===== src/rtl/c_mem_writer.sv =====
// Result-matrix store: collects one ELEMENT_WIDTH word per row over valid/ready,
// raises finish once every row has arrived, and offers a registered read port.
module c_mem_writer #(
  parameter  int C_MEM_HEIGHT  = 64,
  parameter  int ELEMENT_WIDTH = 32,
  localparam int ROW_W         = $clog2(C_MEM_HEIGHT)
) (
  input  logic                     clk,
  input  logic                     rst_n,
  input  logic                     start,
  input  logic                     wr_valid,
  input  logic [ROW_W-1:0]         wr_row,
  input  logic [ELEMENT_WIDTH-1:0] wr_data,
  output logic                     wr_ready,
  input  logic                     rd_en,
  input  logic [ROW_W-1:0]         rd_row,
  output logic [ELEMENT_WIDTH-1:0] rd_data,
  output logic                     rd_valid,
  output logic [ROW_W:0]           wr_count,
  output logic                     finish,
  output logic                     busy,
  output logic                     dup_err,
  output logic                     range_err
);

  typedef enum logic [1:0] {IDLE, COLLECT, DONE} state_t;

  localparam logic [ROW_W:0] HEIGHT = (ROW_W+1)'(C_MEM_HEIGHT);
  localparam logic [ROW_W:0] ONE    = (ROW_W+1)'(1);

  state_t                     state, next_state;
  logic [ELEMENT_WIDTH-1:0]   mem [C_MEM_HEIGHT];
  logic [C_MEM_HEIGHT-1:0]    written;

  logic accept, wr_in_range, rd_in_range, row_seen;
  logic wr_new, wr_dup, wr_oor, last_write;

  // start takes priority over any write presented in the same cycle
  assign accept      = wr_valid && wr_ready && !start;
  assign wr_in_range = {1'b0, wr_row} < HEIGHT;
  assign rd_in_range = {1'b0, rd_row} < HEIGHT;
  assign row_seen    = wr_in_range && written[wr_row];
  assign wr_new      = accept && wr_in_range && !row_seen;
  assign wr_dup      = accept && row_seen;
  assign wr_oor      = accept && !wr_in_range;
  assign last_write  = wr_new && (wr_count == HEIGHT - ONE);

  // NOTE: sequential state uses non-blocking assignments so every register
  // samples the pre-edge values regardless of block ordering.
  always_ff @(posedge clk or negedge rst_n) begin
    if (!rst_n) state <= IDLE;
    else        state <= next_state;
  end

  // NOTE: every always_comb output gets a default first, so no path can
  // leave it unassigned and infer a latch.
  always_comb begin
    next_state = state;
    if (start)
      next_state = COLLECT;
    else if (state == COLLECT && last_write)
      next_state = DONE;
  end

  always_comb begin
    wr_ready = 1'b0;
    busy     = 1'b0;
    finish   = 1'b0;
    unique case (state)
      IDLE:    ;
      COLLECT: begin
        wr_ready = 1'b1;
        busy     = 1'b1;
      end
      DONE:    finish = 1'b1;
      default: ;
    endcase
  end

  always_ff @(posedge clk or negedge rst_n) begin
    if (!rst_n) begin
      written   <= '0;
      wr_count  <= '0;
      dup_err   <= 1'b0;
      range_err <= 1'b0;
    end else if (start) begin
      written   <= '0;
      wr_count  <= '0;
      dup_err   <= 1'b0;
      range_err <= 1'b0;
    end else begin
      if (wr_new) begin
        written[wr_row] <= 1'b1;
        wr_count        <= wr_count + ONE;
      end
      if (wr_dup) dup_err   <= 1'b1;
      if (wr_oor) range_err <= 1'b1;
    end
  end

  // NOTE: the storage array is deliberately left without a reset; only the
  // bitmap says which rows hold valid results, so clearing data buys nothing.
  always_ff @(posedge clk) begin
    if (wr_new) mem[wr_row] <= wr_data;
  end

  // Same-row read and write in one cycle returns the pre-write contents.
  always_ff @(posedge clk or negedge rst_n) begin
    if (!rst_n) begin
      rd_valid <= 1'b0;
      rd_data  <= '0;
    end else begin
      rd_valid <= rd_en;
      if (rd_en) rd_data <= rd_in_range ? mem[rd_row] : '0;
    end
  end

endmodule


===== config.mk =====
export PLATFORM = ihp-sg13g2
export DESIGN_NAME = c_mem_writer
export DESIGN_NICKNAME = d
export VERILOG_FILES = /design/src/rtl/c_mem_writer.sv
export SDC_FILE = /design/constraint.sdc
export NUM_CORES = 2
export LEC_CHECK = 0
export BUFFER_PORTS_ARGS = -buffer_cell sg13g2_buf_2
export CAP_MARGIN = 20
export CORE_MARGIN = 18
export CORE_UTILIZATION = 24
export CTS_CLUSTER_SIZE = 5
export DETAILED_ROUTE_END_ITERATION = 12
export PLACE_DENSITY = 0.36
export SYNTH_ARGS = -nofsm -noshare
export SYNTH_HDL_FRONTEND = slang
export SYNTH_SLANG_ARGS = --single-unit

===== constraint.sdc =====
create_clock -name clk -period 2.8 [get_ports clk]
set_clock_uncertainty 0.1 [all_clocks]
set_input_delay 0.14 -clock clk [delete_from_list [all_inputs] [get_ports clk]]
set_output_delay 0.14 -clock clk [all_outputs]
set_load 0.01 [all_outputs]

# Yosys cells after proc, flatten, opt, wreduce, memory -nomap -nowiden
# Memory sizes are Yosys's and may differ from the RTL's. A register that Yosys moved wholly into a read port is not among the register bits.
# Index checks and enable logic that the tools add are counted.
[totals]
reg_bits = 76
mem_bits_rw = 2048
input_bits = 49
wordCells = 44
memories = 1
[memory_table]
columns = ["name", "depth", "width", "read_ports", "rd_clocked_by_memory_dff", "write_ports", "line_no", "source"]
rows = [
  ["mem", 64, 32, 1, 1, 1, "32", "logic [ELEMENT_WIDTH-1:0] mem [C_MEM_HEIGHT];"],
]
[classes]
n_addsub = 1
n_lt_le_gt_ge = 2
n_eq_ne = 3
mux = 17
n_bitwise = 1
n_reduce_logical = 13
[op_table]
columns = ["cell", "n"]
rows = [
  ["$mux 64", 2],
  ["$or 64x64->64", 1],
  ["$mux 7", 2],
  ["$mux 1", 9],
  ["$add 7x1->7 const B", 1],
  ["$eq 7x6->1 const B", 1],
  ["$logic_and 1x1->1", 7],
  ["$lt 6x7->1 const B", 1],
  ["$bmux 1 s6", 1],
  ["$demux 1 s6", 1],
  ["$ge 6x1->1 const B", 1],
  ["$reduce_bool 2->1", 3],
  ["$mux 2", 2],
  ["$logic_not 1->1", 3],
  ["$eq 2x1->1 const B", 1],
  ["$eq 2x2->1 const B", 1],
]

# Depth between registers and ports, before layout
[depth]
ltp_word = 9
mapped_depth = 17

# Worst setup path before layout
# OpenSTA, ideal clock, no wires.
[synth_path]
kind = "input port to flip-flop"
startpoint = "input port wr_row[0]"
endpoint = "memory mem[31][10]"
arrival_ns = 1.812
required_time_ns = 2.578
slack_ns = 0.765
stages = 17
path_cell_list = "buf_8 > buf_16 > and2_1 > buf_8 > a221oi_1 > a21o_1 > a21o_1 > nand4_1 > buf_4 > or3_1 > buf_8 > buf_16 > buf_16 > nor4_2 > buf_8 > buf_16 > mux2_1"
[synth_via]
elab_chain_len = 6
[synth_lines]
columns = ["item", "line_no", "source"]
rows = [
  ["start: declaration", "12", "input logic [ROW_W-1:0] wr_row,"],
  ["$bmux 1 s6", "42", "assign row_seen = wr_in_range && written[wr_row];"],
  ["$mux 1 (not written as such)", "42", ""],
  ["$logic_not 1->1", "43", "assign wr_new = accept && wr_in_range && !row_seen;"],
  ["$logic_and 1x1->1", "43", ""],
  ["$mux 1", "104", "if (wr_new) mem[wr_row] <= wr_data;"],
  ["$mux 1 (not written as such)", "104", ""],
  ["end: declaration", "32", ""],
]
# Parallel ways exist; a longest one is shown, timed or not. The select of a mux whose other input is x is not followed.

# Worst setup path in the final report
[layout_path]
startpoint = "input port wr_row[5]"
endpoint = "register written[48]"
[layout_via]
elab_chain_len = 7
elab_cells_between_ends = 13
cone_classes = "order compare (2); mux (6); bitwise (1); reduce/logical (4)"
[layout_lines]
columns = ["item", "line_no", "source"]
rows = [
  ["$lt 6x7->1 (not written as such) / $ge 6x1->1 (equally long branches)", "93", "written[wr_row] <= 1'b1;"],
  ["$logic_and 1x1->1 (not written as such)", "93", ""],
  ["$mux 1 (not written as such)", "93", ""],
  ["$demux 1 s6", "93", ""],
  ["$or 64x64->64 (no line)", "-", ""],
  ["$mux 64", "92", "if (wr_new) begin"],
  ["$mux 64", "86", "end else if (start) begin"],
  ["end signal: assignment", "82", "written <= '0;"],
  ["end signal: assignment", "87", "written <= '0;"],
  ["end signal: indexed assignment", "93", ""],
  ["end: declaration", "33", "logic [C_MEM_HEIGHT-1:0] written;"],
]
# Parallel ways exist; a longest one is shown, timed or not. The select of a mux whose other input is x is not followed.
# A chain may end at the register's enable or synchronous reset.

==> metrics <==
status finished with violations; post-route ant nets 0; combinational share of power about 5.5%; Worst slew margin 67.7%; DR pass1 iterations 5; Worst Hold Class reg -> reg; register area share after synthesis a little under three fifths; Peak Freq 0.384 GHz; Fin. Hold Viols 0; Post-Syn Area ~180000 um2; actual slew at the worst max-slew pin roughly 0.8 ns; Sink Count 2155; Worst Setup Path Type in -> reg; syn_area_per_cell 28.9 um2; Required @ worst endpoint 3.09 ns; net switching power about 0.015 W; max-fanout violation count 4; violated checks max-fanout violations; sequential share of power around half; top cell type's share of synthesized area 57.3%; Well Taps 0; overall die area 832000 um2; # rows between 200 and 250; Initial Util about 24%; Core ar. 765000 um2; arrival time worst endpoint 2.89 ns; maximum vdd drop ~0.0059 V; Internal Pwr Total ~0.074 W; Synth Instances approximately 6400; Starting DRT DRC Count approximately 2100; Die Y-Extent 912 um; Reg clk slew, reported paths ~0.020 ns; Resize count post-CTS 0; Final period util between 90% and 100%; CTS H-tree lvls 6; total routed wirelength approximately 480 mm; Wirelength per Cell about 51 um; Post-synth top cells 2155 x dfrbpq_1, 2135 x mux2_1, 604 x mux4_1; drc violations 0; Synth Flop Type dfrbpq_1; count leader, synth dfrbpq_1; via density per instance just over 6; pwr dens 390 nW/um2; Max FO, Critical Path 7; Inst Count DP between 8000 and 9000; cts hold-fix bufs a little over 60; worst skew pair latency 0.52 ns; die width 912 um; share of cells above drive strength 1 between 10 and 15%; I/O pin total 94; top post-synthesis cells by area dfrbpq_1 57%, mux2_1 21%, mux4_1 12%, buf_8 1.9%, buf_1 1.7%; Post-DP HPWL between 300 and 400 mm; buffers added on ports a little over 90; Final Max Slew Viols 0; Final Non-Filler Cells about 9500; vias 58200; RSZ-0062 raised after global routing false; clk root buf buf_16; vias in the first global route 65200; Crit. End Element register; CTS tree built; clock buffer count from CTS 500; leading area contributor after synthesis dfrbpq_1; initial antenna violation count 15; largest net degree at the start of global routing 17; clock power share roughly 43%; Leakage 35300 nW; Switching Fraction about 17%; max-cap violation count 0; P&R area growth vs syn 23.7%; Startpoint Class primary input; Post-CTS Setup Repair Bufs 0; Hold WS 0.191 ns; routability cong. 0.444; Final Setup Violations 0; grt ovf 0; first-pass GRT wire length roughly 660 mm; Tmin final approximately 2.6 ns; GRT Util Overall between 7 and 8%; clk buf depth 4; warning count from the yosys run 1; filler instances ~48000; layout net count 9540; synth unique cells 34; register bit total from synthesis around 2200
==> per-stage QoR <==
stage	area [um2]	setup WS, ns	utilization, %	setup TNS (ns)	total power [W]
3_3_place_gp	204000	-0.138	26.6	-21.61	0.0507
5_1_grt	228000	0.117	29.8	0	0.0913
6_report	228000	0.195	29.8	0	0.0889
4_1_cts	228000	0.301	29.8	0	0.0894
3_5_place_dp	204000	-0.0430	26.6	-0.615	0.0507
2_1_floorplan	199000	0.765	-	0	0.0491
==> worst max-delay path, cell delays in order <==
cell,delay [ns]
dlygate4sd3_1,0.36
buf_2,0.12
nor2b_1,0.10
dlygate4sd3_1,0.39
and2_1,0.11
o21ai_1,0.06
nand4_1,0.20
buf_1,0.15
nor3_2,0.21
buf_1,0.24
buf_1,0.19
nand4_1,0.13
dlygate4sd3_1,0.42
a21oi_1,0.07
==> per-layer routing <==
layer	part of all wire, %	wire [um]	global-route usage [%]	vias up
Metal1	-	-	-	30300
Metal5	0	0	0	-
Metal3	48	231000	12.8	448
Metal2	51	247000	16.5	27500
Metal4	1.1	5300	0.0581	0
==> registers in the layout, indices dropped and copies added (netlist names) <==
signal and count:
mem 2048, written 64, rd_data 32, wr_count 7, state 2, dup_err 1, rd_valid 1
==> final timing paths <==
kind | startpoint | to | slack, ns | cells after the start
worst min-delay path | rd_data[16] | rd_data[16] | 0.19 | 2
max in group asynchronous | rst_n | written[10] | 1.83 | 4
min in group asynchronous | rst_n | wr_count[5] | 0.25 | 2
worst max-delay path | wr_row[5] | written[48] | 0.20 | 14
worst max register to register | written[22] | written[48] | 0.27 | 12
worst min register to register | rd_data[16] | rd_data[16] | 0.19 | 2
==> cell families after synthesis <==
| kind of cell | Yosys count | synth area share, % |
|---|---|---|
| compound gates | 247 | 1.32 |
| xor+xnor | 1 | 0.00787 |
| buf+inv | 877 | 5.81 |
| flops | 2155 | 57.3 |
| mux | 2739 | 33.5 |
| other cells | 2 | 0.00787 |
| simple gates | 358 | 2.09 |
==> cells in the final DEF (no fill, tap or decap) <==
cell type,instances
inv_2,1
xnor2_1,1
dfrbpq_1,2155
mux4_1,604
tiehi,2048
nand4_1,65
nand3b_1,5
buf_16,536
dlygate4sd3_1,62
and2_1,22
nand3_1,10
a22oi_1,41
buf_1,641
mux2_1,2135
nand2_1,47
a221oi_1,15
or2_1,4
or3_1,4
nor2b_1,21
and3_1,3
antennanp,1
or4_1,1
buf_8,185
a21o_1,8
nand2b_1,32
a21oi_1,102
nor3_2,2
buf_4,128
o21ai_1,81
buf_2,319
nor4_2,48
nor2_1,67
tielo,1
nor4_1,12
nor3_1,15
inv_1,85
==> final cells by class <==
type	count	area, um2	share of cell area (%)
Multi-Input combinational cell	3345	68000	29.8
Sequential cell	2155	106000	46.3
Clock buffer	517	23500	10.3
Timing Repair Buffer	1354	15600	6.86
Antenna cell	1	5.44	0.00239
Tie cell	2049	14900	6.52
Inverter	86	470	0.206
==> power by group through the flow <==
stage               Clock (W)  Sequential (W)  Combinational [W]
floorplan                   0          0.0455            0.00358
global placement            0          0.0458            0.00490
CTS                    0.0389          0.0455            0.00500
global route           0.0402          0.0457            0.00539
finish                 0.0385          0.0455            0.00491
detailed placement          0          0.0458            0.00490
Note: power is estimated with default switching activity, not from simulation.
